<file path="config.mk">
export PLATFORM = asap7
export DESIGN_NAME = rob_write_arbiter
export DESIGN_NICKNAME = d
export VERILOG_FILES = /design/src/rtl/rob_write_arbiter.sv
export SDC_FILE = /design/constraint.sdc
export NUM_CORES = 1
export LEC_CHECK = 0
export ABC_AREA = 1
export BUFFER_PORTS_ARGS = -buffer_cell BUFx2_ASAP7_75t_R
export CORE_MARGIN = 1
export CORE_UTILIZATION = 30
export CORNER = BC
export CTS_CLUSTER_SIZE = 25
export DETAILED_ROUTE_END_ITERATION = 12
export PLACE_DENSITY = 0.56
export SLEW_MARGIN = 20
export SYNTH_ARGS = -nofsm -noshare
export SYNTH_HDL_FRONTEND = slang
export SYNTH_SLANG_ARGS = --single-unit
</file>
<file path="constraint.sdc">
# times in ps, capacitances in fF
create_clock -name clk -period 276 [get_ports clk]
set_clock_uncertainty 15 [all_clocks]
set_input_delay 55.2 -clock clk [delete_from_list [all_inputs] [get_ports clk]]
set_output_delay 55.2 -clock clk [all_outputs]
set_load 2 [all_outputs]
</file>
<file path="src/rtl/rob_write_arbiter.sv">
// Merges ALU and MUL (M5) completions onto one registered ROB write port.
// Each source has a one-entry holding buffer; the entry closer to the ROB head wins.
module rob_write_arbiter #(
    parameter int REGISTER_SIZE    = 32,
    parameter int REG_ADDRESS_SIZE = 5,
    parameter int ID_SIZE          = 2
) (
    input  logic                        clk,
    input  logic                        reset,
    input  logic                        flush,
    input  logic [ID_SIZE-1:0]          rob_head,

    input  logic                        alu_req,
    input  logic [ID_SIZE-1:0]          alu_id,
    input  logic [REG_ADDRESS_SIZE-1:0] alu_address,
    input  logic [REGISTER_SIZE-1:0]    alu_data,
    input  logic                        alu_w,
    output logic                        alu_stall,

    input  logic                        mul_req,
    input  logic [ID_SIZE-1:0]          mul_id,
    input  logic [REG_ADDRESS_SIZE-1:0] mul_address,
    input  logic [REGISTER_SIZE-1:0]    mul_data,
    input  logic                        mul_w,
    output logic                        mul_stall,

    output logic                        rob_req,
    output logic [ID_SIZE-1:0]          rob_id,
    output logic [REG_ADDRESS_SIZE-1:0] rob_address,
    output logic [REGISTER_SIZE-1:0]    rob_data,
    output logic                        rob_w,
    input  logic                        rob_stall
);

    typedef struct packed {
        logic [ID_SIZE-1:0]          id;
        logic [REG_ADDRESS_SIZE-1:0] address;
        logic [REGISTER_SIZE-1:0]    data;
        logic                        w;
    } entry_t;

    entry_t alu_in, mul_in;
    entry_t buf_a, buf_m;
    entry_t out_q;
    logic   valid_a, valid_m;

    logic               out_free;
    logic [ID_SIZE-1:0] age_a, age_m;
    logic               grant_a, grant_m;
    logic               load_a, load_m;

    assign alu_in = '{id: alu_id, address: alu_address, data: alu_data, w: alu_w};
    assign mul_in = '{id: mul_id, address: mul_address, data: mul_data, w: mul_w};

    assign out_free = !rob_req || !rob_stall;

    // Distance from the head modulo 2^ID_SIZE; the truncating subtract handles wrap.
    assign age_a = buf_a.id - rob_head;
    assign age_m = buf_m.id - rob_head;

    // Equal ages can only come from a duplicate id; A wins the tie.
    assign grant_a = out_free && valid_a && (!valid_m || (age_a <= age_m));
    assign grant_m = out_free && valid_m && (!valid_a || (age_m <  age_a));

    assign alu_stall = !flush && valid_a && !grant_a;
    assign mul_stall = !flush && valid_m && !grant_m;

    assign load_a = !flush && alu_req && !alu_stall;
    assign load_m = !flush && mul_req && !mul_stall;

    assign rob_id      = out_q.id;
    assign rob_address = out_q.address;
    assign rob_data    = out_q.data;
    assign rob_w       = out_q.w;

    // NOTE: sequential state uses non-blocking assignments so every register samples
    // pre-edge values regardless of statement order.
    always_ff @(posedge clk or negedge reset) begin
        if (!reset) begin
            valid_a <= 1'b0;
            valid_m <= 1'b0;
            rob_req <= 1'b0;
            out_q   <= '0;
        end else if (flush) begin
            valid_a <= 1'b0;
            valid_m <= 1'b0;
            rob_req <= 1'b0;
        end else begin
            if (grant_a) begin
                rob_req <= 1'b1;
                out_q   <= buf_a;
            end else if (grant_m) begin
                rob_req <= 1'b1;
                out_q   <= buf_m;
            end else if (out_free) begin
                rob_req <= 1'b0;
            end

            if (load_a)       valid_a <= 1'b1;
            else if (grant_a) valid_a <= 1'b0;

            if (load_m)       valid_m <= 1'b1;
            else if (grant_m) valid_m <= 1'b0;
        end
    end

    // NOTE: buffer payloads carry no reset; they are only observed while their valid
    // bit is set, so a reset would add fan-out without changing behaviour.
    always_ff @(posedge clk) begin
        if (load_a) buf_a <= alu_in;
        if (load_m) buf_m <= mul_in;
    end

endmodule

</file>
Word-level counts from Yosys, hierarchy flattened
Index checks and enable logic that the tools add are counted.

Bitwise logic cells: 1. Multipliers: 0. Multiplexer cells: 12. Divide/modulo/power cells: 0. Reductions and logical operators: 29. Equality and inequality tests: 0. Order comparisons: 2. Add/sub/neg operators: 2. Shift-type cells: 0.

Operators with widths (count): 2-to-1 mux 40 bit (2); logical AND 1 bit (12); 2-to-1 mux 1 bit (10); zero test 1 bit (9); nonzero test 3 bit (2); nonzero test 4 bit (1); subtractor 2 bit (2); logical OR 1 bit (3); <= comparator 2 bit (1); < comparator 2 bit (1); AND reduction 2 bit (1); nonzero test 2 bit (1); NOT 1 bit (1).

Input port bits: 88. Memories kept: 0. Bits in read-only memories: 0. Output and inout port bits: 43. Logic and storage cells: 61. Latch bits: 0. RAM bits: 0. Register bits after elaboration: 123.

Depth between registers and ports, before layout
Gate-level depths: netlist (run 1).

Word-level depth: 10. Mapped depth: 10. Depth with buffers taken out: 9.

Worst setup path before layout (run 1)
No wires, ideal clock.

Kind: register to output. Start point: register buf_m[38] in the netlist's numbering. End point: output mul_stall. Buffers on the path: 1. Stages on the path, launching flop included: 9. Data required time: 205.8 ps. Setup slack: 9.5 ps. Arrival time: 196.3 ps. Path through: DFFHQNx1 -> AND2x2 -> INVx1 -> XOR2x2 -> OAI21x1 -> AOI21x1 -> OAI21x1 -> BUFx2 -> INVx1.

Word-level cells in the longest chain between the ends: 6.

RTL lines: from (decl) (RTL line 43) `entry_t buf_a, buf_m;`; from (signal assigned) (RTL line 111) `if (load_m) buf_m <= mul_in;`; subtractor 2 bit (RTL line 59) `assign age_m = buf_m.id - rob_head;`; < comparator 2 bit (RTL line 63) `assign grant_m = out_free && valid_m && (!valid_a || (age_m < age_a));`; logical OR 1 bit (RTL line 63); logical AND 1 bit (RTL line 63); zero test 1 bit (RTL line 66) `assign mul_stall = !flush && valid_m && !grant_m;`; logical AND 1 bit (RTL line 66); to (decl) (RTL line 25) `output logic mul_stall,`.

No other way between the ends.

Worst setup path in the final report (run 1)
Ends and elaborated chain as after synthesis.

==> metrics.md, run 1 <==
| Metric | Value |
|---|---|
| Outcome | `finished, violations left` |
| Failing checks | `negative setup slack` |
| Largest family of logic cells by synthesized area | `simple AND/OR/NAND/NOR gates` |
| Avg WL per Cell | `1.71 um` |
| CTS Buffer Depth | `2` |
| Clk slew on worst S/H paths | `12 ps` |
| Num CTS Buffers | `17` |
| M4 Usage GRT | `2.08%` |
| Final setup fails | `2` |
| YS warnings | `1` |
| Final hold violation count | `0` |
| Fraction of layout cells with a size suffix above 1 | `36.1%` |
| Antenna cells | `0` |
| Setup WS pre-CTS | `4.93 ps` |
| Crit path required time | `206 ps` |
| Core Box Area | `310 um^2` |
| Min Tclk post-route | `298 ps` |
| Library cells used by synthesis | `15` |
| Max Cap Viol | `0` |
| M4 wire len | `122 um` |
| Post-Route WL | `2.04 mm` |
| Synth-to-Final Area Change | `30.9%` |
| Fraction of the mapped netlist area in simple logic gates | `23.9%` |
| IO buf count | `130` |
| Clk pwr share | `30.0%` |
| CTS tree | `built` |
| GPL Wtd Cong | `0.523` |
| Initial cell density of the core | `30.3%` |
| First-pass GRT wire length | `3.23 mm` |
| DR vias | `6525` |
| M2 Wirelength | `870 um` |
| H-tree depth | `4` |
| Crit end category | `output port` |
| Worst rel slew slack | `70.3%` |
| Top Usage Layer GRT | `M2` |
| RSZ-0062 raised after global routing | `yes` |
| Internal | `1760 uW` |
| Maximum vdd drop | `4370 uV` |
| GR Util All Layers | `6.70%` |
| Crit Path Class | `flip-flop to output port` |
| M3 routed WL | `970 um` |
| Fmax | `3.35 GHz` |
| PD cells | `21100 nW/um^2` |
| Final Util | `39.6%` |
| Sequential area share after synthesis | `42.2%` |
| Complex-gate fraction of the synthesized area | `21.8%` |
| Tcrit/Tclk final | `108%` |
| Reg power frac | `36.0%` |
| Setup ws final | `-22.2 ps` |
| Slew Limit Fails | `0` |
| Die area | `387 um^2` |
| #FFs+latches synth | `123` |
| Net switching power | `832 uW` |
| Clk root buf | `BUFx4` |
| Nets | `1140` |
| CP arrival | `228 ps` |
| Iter 0 DRT Violations | `44` |
| M3 usage | `13.2%` |
| DIE HEIGHT | `19.7 um` |
| Synthesized-area fraction occupied by adder cells | `0%` |
| Switching share of power | `32.1%` |
| Leak pwr | `0.0683 uW` |
| Most frequent cells in the layout | `BUFx2, INVx1, OAI21x1` |
| GR Util M2 | `15.1%` |
| GR Overflow Total | `0` |
| Logic pwr share | `34.1%` |
| Row cnt | `65` |
| Die width | `19.7 um` |
| Vias in the first global route | `6474` |
| Mapped Area | `93.8 um^2` |
| DRT Pass-1 Iters | `3` |
| Commonest non-fill, non-tap cell in the layout | `BUFx2` |
| Num ports | `131` |
| Final ANT Viol Nets | `0` |
| Pin count of the biggest net entering global routing | `81` |
| Xor/xnor share of the synthesized area | `0.855%` |
| Hpwl dp | `1.39 mm` |
| Min-delay worst type | `input port to flip-flop` |
| Clk sinks | `123` |
| Worst-path maximum fanout | `3` |
| CP startpoint kind | `flip-flop` |
| Clk Latency, worst-skew pair | `65 ps` |
| Synth Area per Inst | `0.122 um^2` |
| Cells after Synth | `772` |
| Least-Margin Pin Slew | `94.9 ps` |
| Avg Vias per Cell | `5.46` |
| Fillers | `1547` |
| # DRC | `0` |
## synthesized netlist by cell type (all sizes together)
cell / instances / area [um^2]
BUF: 41 / 3.05
AOI21: 46 / 5.37
OAI21: 127 / 14.8
TIEHI: 1 / 0.0437
NAND2: 85 / 7.44
INV: 171 / 7.48
DFFASRHQN: 43 / 16.3
AO21: 3 / 0.262
NAND3: 1 / 0.160
NOR2: 85 / 7.44
XOR2: 4 / 0.642
AND2: 84 / 7.35
DFFHQN: 80 / 23.3
XNOR2: 1 / 0.160
## sequential cells by signal, indices dropped and copies added, names as in the netlist
signal / count
rob_address: 5
rob_w: 1
valid_m: 1
buf_m: 40
buf_a: 40
valid_a: 1
rob_data: 32
rob_req: 1
rob_id: 2
## power by group through the flow
stage               clock (uW)  sequential, uW  combinational [uW]
detailed placement           0             950                 847
global route               812             940                 938
CTS                        786             933                 884
floorplan                    0             945                 650
finish                     777             933                 884
global placement             0             950                 845
## path summary, 6_finish.rpt
kind                                startpoint                  endpoint  depth (start not counted)  slack, ps
max                        buf_m[38]$_DFFE_PP_                 mul_stall                          9        -22
min                                mul_data[6]        buf_m[7]$_DFFE_PP_                          4          2
max reg2reg                buf_m[38]$_DFFE_PP_  rob_data[19]$_DFFE_PN0P_                         11          7
min reg2reg                buf_m[14]$_DFFE_PP_  rob_data[13]$_DFFE_PN0P_                          2         26
max in group asynchronous                reset  rob_data[13]$_DFFE_PN0P_                          4        178
min in group asynchronous                reset  rob_data[21]$_DFFE_PN0P_                          3          9
## metal layers
layer	vias to the layer above	share of wire, %
M7	-	0
M4	87	6.0
M5	0	3.9
M2	3392	43
M1	2807	-
M6	0	0
M3	239	47
## cell families (layout without fill, tap and decap cells)
| family | Yosys count | count (layout) |
|---|---|---|
| compound gates | 176 | 176 |
| xor+xnor | 5 | 5 |
| simple gates | 255 | 255 |
| other cells | 1 | 43 |
| flops | 123 | 123 |
| buf+inv | 212 | 462 |
## worst max-delay path: stages (launching register included)
cell and delay, ps:
DFFHQNx2 47, BUFx6f 17, AOI21x1 8, INVx1 8
NAND2x1 16, OAI21x1 20, AOI21x1 13, OAI21x1 11
INVx1 8, BUFx3 14
## final cells by class
cell class	count	area, um^2	area share, %
multi-input combinational	436	44.0	35.8
sequential	123	39.6	32.3
timing repair buffer	260	20.8	16.9
inverter	171	7.51	6.11
clock buffer	27	4.93	4.01
tap	130	3.79	3.09
tie	43	1.88	1.53
clock inverter	4	0.321	0.261
## timing repair
| action | 4_1_cts | 5_1_grt |
|---|---|---|
| endpoints found under the hold margin | 102 | 25 |
| setup buffers | 5 | 2 |
| gates resized for setup | 4 | 6 |
| hold buffers | 82 | 24 |
| endpoints found under the setup margin | 2 | 6 |
| pin swaps | 3 | 3 |
## through the flow
stage	TNS (ps)	power [uW]	hold WS (ps)	std cells	instance area (um^2)
2_1_floorplan	0	1600	23.3	814	95.7
5_1_grt	-65.2	2690	0.0718	1194	123
3_5_place_dp	0	1800	27.9	1050	109
6_report	-43.7	2590	1.54	1194	123
4_1_cts	-50.3	2600	0.121	1168	121
3_3_place_gp	0	1800	27.7	1050	109
No activity file was read; power rests on OpenSTA's default activity.
==> inputs of run 2 (changes only) <==
--- a/config.mk
+++ b/config.mk
@@ -13,6 +13,7 @@
 export CTS_CLUSTER_SIZE = 25
 export DETAILED_ROUTE_END_ITERATION = 12
 export PLACE_DENSITY = 0.56
+export SETUP_SLACK_MARGIN = 40.0
 export SLEW_MARGIN = 20
 export SYNTH_ARGS = -nofsm -noshare
 export SYNTH_HDL_FRONTEND = slang
==> run 2 against run 1 <==
The run still ends with negative setup slack unresolved. Core utilization rose by 5.0 points. Global-route usage is 0.78 points higher. Design area increased by 13%. Sequential share of layout area shrank 3.6 points. Non-clock buffer count grew 46. Critical path depth shrank 1. Clock power rose by 9.3%. Power increased by 9.3%. Register-to-register slack improved by 7 ps. Setup slack worse by 1.2 ps. Largest power group is now combinational cells.
==> metrics.md, run 2 (synthesis gave the netlist of run 1 again) <==
| Metric | Value |
|---|---|
| M2 Wirelength | `930 um (+6.9%)` |
| Min-delay worst type | `input port to flip-flop` |
| Cell total after placement | `1054 (+0.38%)` |
| First-pass GRT wire length | `3.57 mm (+11%)` |
| Fmax | `3.34 GHz (-0.41%)` |
| Sum of buffers and inverters on the critical path | `3 (-1)` |
| Fillers | `1617 (+4.5%)` |
| M4 Usage GRT | `2.03% (-0.051 points)` |
| Failing checks | `negative setup slack` |
| Hold Crit Depth | `4 (unchanged)` |
| Worst reg2reg path depth | `13 (+2)` |
| Switching share of power | `31.5% (-0.63 points)` |
| DIE HEIGHT | `19.7 um (unchanged)` |
| GPL Wtd Cong | `0.521 (-0.38%)` |
| Initial cell density of the core | `30.3% (unchanged)` |
| Outcome | `finished, violations left` |
| DR vias | `7003 (+7.3%)` |
| Crit path required time | `206 ps (about the same)` |
| Die area | `387 um^2 (unchanged)` |
| Crit Path Class | `flip-flop to output port` |
| GR Overflow Total | `0 (unchanged)` |
| Hpwl dp | `1.35 mm (-2.5%)` |
| Die width | `19.7 um (unchanged)` |
| Worst rel slew slack | `48.4% (-22 points)` |
| Least-Margin Pin Slew | `165 ps (+70.3 ps)` |
| M4 wire len | `132 um (+8.2%)` |
| Vias in the first global route | `6947 (+7.3%)` |
| M3 routed WL | `1.11 mm (+14%)` |
| Final setup fails | `2 (unchanged)` |
| Clk root buf | `BUFx4` |
| Final hold violation count | `0 (unchanged)` |
| GR Util M2 | `16.9% (+1.8 points)` |
| Most frequent cells in the layout | `BUFx2, INVx1, OAI21x1` |
| M3 usage | `15.1% (+1.9 points)` |
| Top Usage Layer GRT | `M2` |
| Max Cap Viol | `0 (unchanged)` |
| CTS tree | `built` |
| Net switching power | `892 uW (+7.1%)` |
| Nets | `1186 (+4.0%)` |
| CP arrival | `229 ps (about the same)` |
| FF-to-FF setup slack | `14 ps (+7 ps)` |
| Worst-path maximum fanout | `4 (+1)` |
| Avg Vias per Cell | `5.64 (+3.3%)` |
| Internal | `1940 uW (+10%)` |
| PD cells | `20500 nW/um^2 (-2.9%)` |
| Cell chain of the critical path | `AND2x4 -> INVx3 -> XOR2x2 -> OAI21x1 -> AOI21x1 -> OAI21x1 -> INVx3 -> BUFx6f` |
| Num CTS Buffers | `17 (unchanged)` |
| FF+latch area | `39.6 um^2 (unchanged)` |
| Core Box Area | `310 um^2 (unchanged)` |
| DRT Pass-1 Iters | `2 (-1)` |
| Min Tclk post-route | `299 ps (+1.24 ps)` |
| Cell type group with the largest total delay on the critical path | `flip-flops` |
| Setup ws final | `-23.4 ps (-1.24 ps)` |
| Fraction of layout cells with a size suffix above 1 | `46.2% (+10 points)` |
| Setup WS pre-CTS | `10.5 ps (+5.57 ps)` |
| IO buf count | `130 (unchanged)` |
| Pin count of the biggest net entering global routing | `44 (-46%)` |
| Crit end category | `output port` |
| Post-Route WL | `2.26 mm (+10%)` |
| CTS Buffer Depth | `2 (unchanged)` |
| H-tree depth | `4 (unchanged)` |
| Commonest non-fill, non-tap cell in the layout | `BUFx2` |
| CP startpoint kind | `flip-flop` |
| Multi-input gate area | `50.2 um^2 (+14%)` |
| Iter 0 DRT Violations | `53 (+20%)` |
| Clk pwr share | `30.0% (about the same)` |
| Peak per-stage delay on the critical path | `50 ps (+3 ps)` |
| GR Util All Layers | `7.48% (+0.78 points)` |
| Antenna cells | `0 (unchanged)` |
| Slew Limit Fails | `0 (unchanged)` |
| Clk Latency, worst-skew pair | `64 ps (about the same)` |
| Tcrit/Tclk final | `108% (+0.45 points)` |
| Leak pwr | `0.0868 uW (+27%)` |
| Logic pwr share | `36.9% (+2.8 points)` |
| Avg WL per Cell | `1.82 um (+6.1%)` |
| Clk sinks | `123 (unchanged)` |
| Maximum vdd drop | `4870 uV (+12%)` |
| Clk slew on worst S/H paths | `12 ps (about the same)` |
| CP Depth | `8 (-1)` |
| Non-filler instance count after layout | `1241 (+3.9%)` |
| # DRC | `0 (unchanged)` |
| Slowest stage cell, crit path | `DFFHQNx2` |
| RSZ-0062 raised after global routing | `yes` |
| Num ports | `131 (unchanged)` |
| Reg power frac | `33.1% (-2.9 points)` |
| Final ANT Viol Nets | `0 (unchanged)` |
| Synth-to-Final Area Change | `47.3%` |
| Row cnt | `65 (unchanged)` |
-- run 2: changes by cell type in the layout (fill, tap and decap cells not counted), sizes merged --
cell	delta
BUF	+49
INV	-2
-- run 2: area by class of cell --
class	instances	share of cell area, %
inverter	171	5.46
multi-input combinational	436	36.3
timing repair buffer	306	21.2
clock inverter	2	0.105
sequential	123	28.7
clock buffer	30	4.09
tie	43	1.36
tap	130	2.74
-- run 2: worst reg2reg max path, delay by kind of cell, from the launching register on --
kind / cells / stage delay (ps)
buffers and inverters: 5 / 78
AO/OA/AOI/OAI: 5 / 63
flip-flops: 1 / 50
AND/OR/NAND/NOR: 3 / 43
-- run 2: per-stage QoR --
| step | utilization, % | setup TNS, ps | total power [uW] | cell area [um^2] | hold WS, ps |
|---|---|---|---|---|---|
| after floorplan | - | 0 | 1600 | 95.9 | 23.3 |
| after global placement | 35.2 | 0 | 1800 | 109 | 27.7 |
| after detailed placement | 35.2 | 0 | 1800 | 109 | 28.0 |
| after CTS | 43.7 | -53.7 | 2830 | 135 | 0.0495 |
| after global routing | 44.6 | -60.7 | 2930 | 138 | 0.281 |
| final | 44.6 | -42.8 | 2840 | 138 | 2.62 |
-- run 2: worst paths after layout --
path | from | to
hold reg to reg | buf_m[18]$_DFFE_PP_ | rob_data[17]$_DFFE_PN0P_
setup / recovery | buf_m[38]$_DFFE_PP_ | mul_stall
setup reg to reg | buf_m[38]$_DFFE_PP_ | buf_m[13]$_DFFE_PP_
min in group asynchronous | reset | rob_address[3]$_DFFE_PN0P_
max in group asynchronous | reset | rob_data[8]$_DFFE_PN0P_
hold / removal | mul_id[0] | buf_m[38]$_DFFE_PP_
-- run 2: metal layers --
layer | part of all wire (%) | vias to the layer above
M4 | 5.9 | 96
M2 | 41 | 3741
M1 | - | 2900
M3 | 49 | 266
M6 | 0 | 0
M5 | 3.8 | 0
M7 | 0 | -
-- run 2: timing repair --
item,4_1_cts,5_1_grt
cloned,15,0
resized for setup,135,42
hold buffers,121,2
pin swaps,45,60
hold endpoints to repair,81,2
endpoints found under the setup margin,105,123
setup buffers,15,2
-- run 2: power groups by stage --
stage / Clock (uW) / Combinational [uW] / Sequential, uW
2_1_floorplan: 0 / 652 / 945
3_3_place_gp: 0 / 853 / 950
3_5_place_dp: 0 / 854 / 950
4_1_cts: 862 / 1030 / 937
5_1_grt: 882 / 1110 / 945
6_report: 849 / 1050 / 938
==> inputs of run 3 (changes only) <==
--- a/config.mk
+++ b/config.mk
@@ -7,6 +7,7 @@
 export LEC_CHECK = 0
 export ABC_AREA = 1
 export BUFFER_PORTS_ARGS = -buffer_cell BUFx2_ASAP7_75t_R
+export CORE_ASPECT_RATIO = 0.9
 export CORE_MARGIN = 1
 export CORE_UTILIZATION = 30
 export CORNER = BC
==> run 3 against run 2 <==
The flow still finishes with violations (negative setup slack). Non-clock buffer count rose by 23. Flip-flop and latch count did not move. Fmax rose by 2.2%. Sequential share of layout area fell by 0.25 points. Global-route usage rose by 0.38 points. Critical endpoint unchanged.
==> metrics.md, run 3 (synthesis gave the netlist of run 1 again) <==
| Metric | Value |
|---|---|
| Min-delay worst type | `input port to flip-flop` |
| Nets | `1209 (+1.9%)` |
| Setup TNS | `-31.6 ps (+11.2 ps)` |
| Reg2reg start | `buf_m[38]$_DFFE_PP_` |
| Clk Latency, worst-skew pair | `62 ps (-2 ps)` |
| Min Tclk post-route | `293 ps (-6.45 ps)` |
| Hold Crit Depth | `4 (unchanged)` |
| CTS tree | `built` |
| Vias in the first global route | `7021 (+1.1%)` |
| Final ANT Viol Nets | `0 (unchanged)` |
| Fmax | `3.41 GHz (+2.2%)` |
| Clk sinks | `123 (unchanged)` |
| Internal | `1770 uW (-8.8%)` |
| GR Util All Layers | `7.86% (+0.38 points)` |
| Hold path start | `mul_data[14]` |
| Die width | `20.6 um (+4.9%)` |
| Net switching power | `957 uW (+7.3%)` |
| Tcrit/Tclk final | `106% (-2.3 points)` |
| Worst reg2reg path depth | `13 (unchanged)` |
| Num ports | `131 (unchanged)` |
| Commonest non-fill, non-tap cell in the layout | `BUFx2` |
| Fraction of layout cells with a size suffix above 1 | `47.4% (+1.2 points)` |
| Final setup fails | `2 (unchanged)` |
| Failing checks | `negative setup slack` |
| Crit Path Class | `flip-flop to output port` |
| Crit path required time | `206 ps (about the same)` |
| Maximum vdd drop | `5920 uV (+21%)` |
| M2 Wirelength | `1.03 mm (+11%)` |
| PD cells | `19600 nW/um^2 (-4.6%)` |
| Hpwl dp | `1.44 mm (+6.4%)` |
| Non-filler instance count after layout | `1256 (+1.2%)` |
| # DRC | `0 (unchanged)` |
| Outcome | `finished, violations left` |
| Worst rel slew slack | `69.4% (+21 points)` |
| Setup ws final | `-16.9 ps (+6.45 ps)` |
| Num CTS Buffers | `17 (unchanged)` |
| GPL Wtd Cong | `0.522 (+0.12%)` |
| Setup WS pre-CTS | `6.71 ps (-3.79 ps)` |
| RSZ-0062 raised after global routing | `yes` |
| DIE HEIGHT | `18.8 um (-4.6%)` |
| Hold Crit Endpoint | `buf_m[15]$_DFFE_PP_` |
| Die area | `388 um^2 (about the same)` |
| Avg Vias per Cell | `5.72 (+1.3%)` |
| Final hold violation count | `0 (unchanged)` |
| FF-to-FF setup slack | `17 ps (+3 ps)` |
| R2r endpoint | `buf_a[2]$_DFFE_PP_` |
| DR vias | `7181 (+2.5%)` |
| Slew Limit Fails | `0 (unchanged)` |
| IO buf count | `130 (unchanged)` |
| Pin count of the biggest net entering global routing | `41 (-6.8%)` |
| Worst-path maximum fanout | `3 (-1)` |
| DRT Pass-1 Iters | `4 (+2)` |
| CP arrival | `223 ps (-6 ps)` |
| Synth-to-Final Area Change | `48.6%` |
| M3 routed WL | `1.16 mm (+4.4%)` |
| H-tree depth | `4 (unchanged)` |
| Core Box Area | `306 um^2 (-1.3%)` |
| Most frequent cells in the layout | `BUFx2, INVx1, OAI21x1` |
| First-pass GRT wire length | `3.71 mm (+4.0%)` |
| Iter 0 DRT Violations | `57 (+7.5%)` |
| GR Overflow Total | `0 (unchanged)` |
| Row cnt | `61 (-6.2%)` |
| Crit end category | `output port` |
| Leak pwr | `0.0875 uW (+0.78%)` |
| Least-Margin Pin Slew | `98.1 ps (-67.1 ps)` |
| M4 wire len | `161 um (+22%)` |
| CTS Buffer Depth | `2 (unchanged)` |
| Post-Route WL | `2.43 mm (+7.6%)` |
| Avg WL per Cell | `1.93 um (+6.3%)` |
| Switching share of power | `35.1% (+3.6 points)` |
| Antenna cells | `0 (unchanged)` |
| Clk slew on worst S/H paths | `13 ps (about the same)` |
| Reg power frac | `34.3% (+1.2 points)` |
| Clk pwr share | `26.7% (-3.3 points)` |
| CP startpoint kind | `flip-flop` |
| Fin Hold WS | `3.35 ps (+0.729 ps)` |
| Cell total after placement | `1049 (-0.47%)` |
| Initial cell density of the core | `30.7% (+0.39 points)` |
| Max Cap Viol | `0 (unchanged)` |
| Logic pwr share | `38.9% (+2.0 points)` |
| Clk root buf | `BUFx4` |
-- run 3: cell count changes in the layout (fill, tap and decap cells not counted), moves of 2 or more --
| cell | delta |
|---|---|
| BUFx12f | -3 |
| BUFx24 | -2 |
| BUFx6f | +14 |
| INVx5 | +6 |
| BUFx12 | -5 |
| CKINVDCx5p33 | +2 |
| INVx6 | +2 |
| BUFx3 | +10 |
| BUFx4f | -2 |
-- run 3: worst max path at each step --
stage                   startpoint                      end  slack, ps  depth (start not counted)
2_1_floorplan          rob_head[1]                mul_stall         30                          7
3_3_place_gp           rob_head[1]      buf_a[38]$_DFFE_PP_         13                         10
3_5_place_dp           rob_head[1]  rob_data[3]$_DFFE_PN0P_          7                          9
4_1_cts        buf_m[39]$_DFFE_PP_                mul_stall        -24                          7
5_1_grt        buf_m[39]$_DFFE_PP_                mul_stall        -26                          7
6_report       buf_m[39]$_DFFE_PP_                mul_stall        -17                          7
-- run 3: worst max-delay path, cell delays in order, from the launching register on --
cell and delay (ps):
DFFHQNx1 46, XOR2x2 32, XOR2x2 25, OAI21x1 10
AOI21x1 12, OAI21x1 13, INVx3 8, BUFx6f 12
-- run 3: per-stage QoR --
step	utilization [%]	area (um^2)	power, uW
final	45.6	139	2730
after global routing	45.6	139	2830
after floorplan	-	95.9	1600
after detailed placement	35.5	109	1800
after CTS	44.5	136	2720
after global placement	35.5	109	1800
-- run 3: timing repair --
action	in CTS	in global routing
gates resized for setup	174	30
hold endpoints to repair	103	8
pin swaps	53	39
gates cloned	21	2
setup endpoints to repair	100	124
hold buffers	117	8
setup buffers	19	8
-- run 3: area by class of cell --
class	count	area [um^2]
Clock buffer	18	3.48
Inverter	171	7.55
Tie cell	43	1.88
Multi-Input combinational cell	436	50.2
Tap cell	122	3.56
Timing Repair Buffer	329	31.3
Sequential cell	123	39.6
Clock inverter	14	1.79
Fill cell	1559	167
-- run 3: routing by layer --
layer / GRT usage [%] / vias up / share of wire [%]
M7: 0 / - / 0
M6: 0 / 0 / 0
M5: 2.06 / 0 / 3.3
M4: 2.48 / 84 / 6.6
M3: 16.0 / 315 / 48
M2: 17.8 / 3836 / 42
M1: - / 2946 / -
-- run 3: power groups by stage --
| stage | clock [uW] | combinational [uW] | sequential [uW] |
|---|---|---|---|
| floorplan | 0 | 652 | 945 |
| global placement | 0 | 845 | 950 |
| detailed placement | 0 | 847 | 951 |
| CTS | 739 | 1040 | 937 |
| global route | 764 | 1120 | 944 |
| finish | 729 | 1060 | 937 |
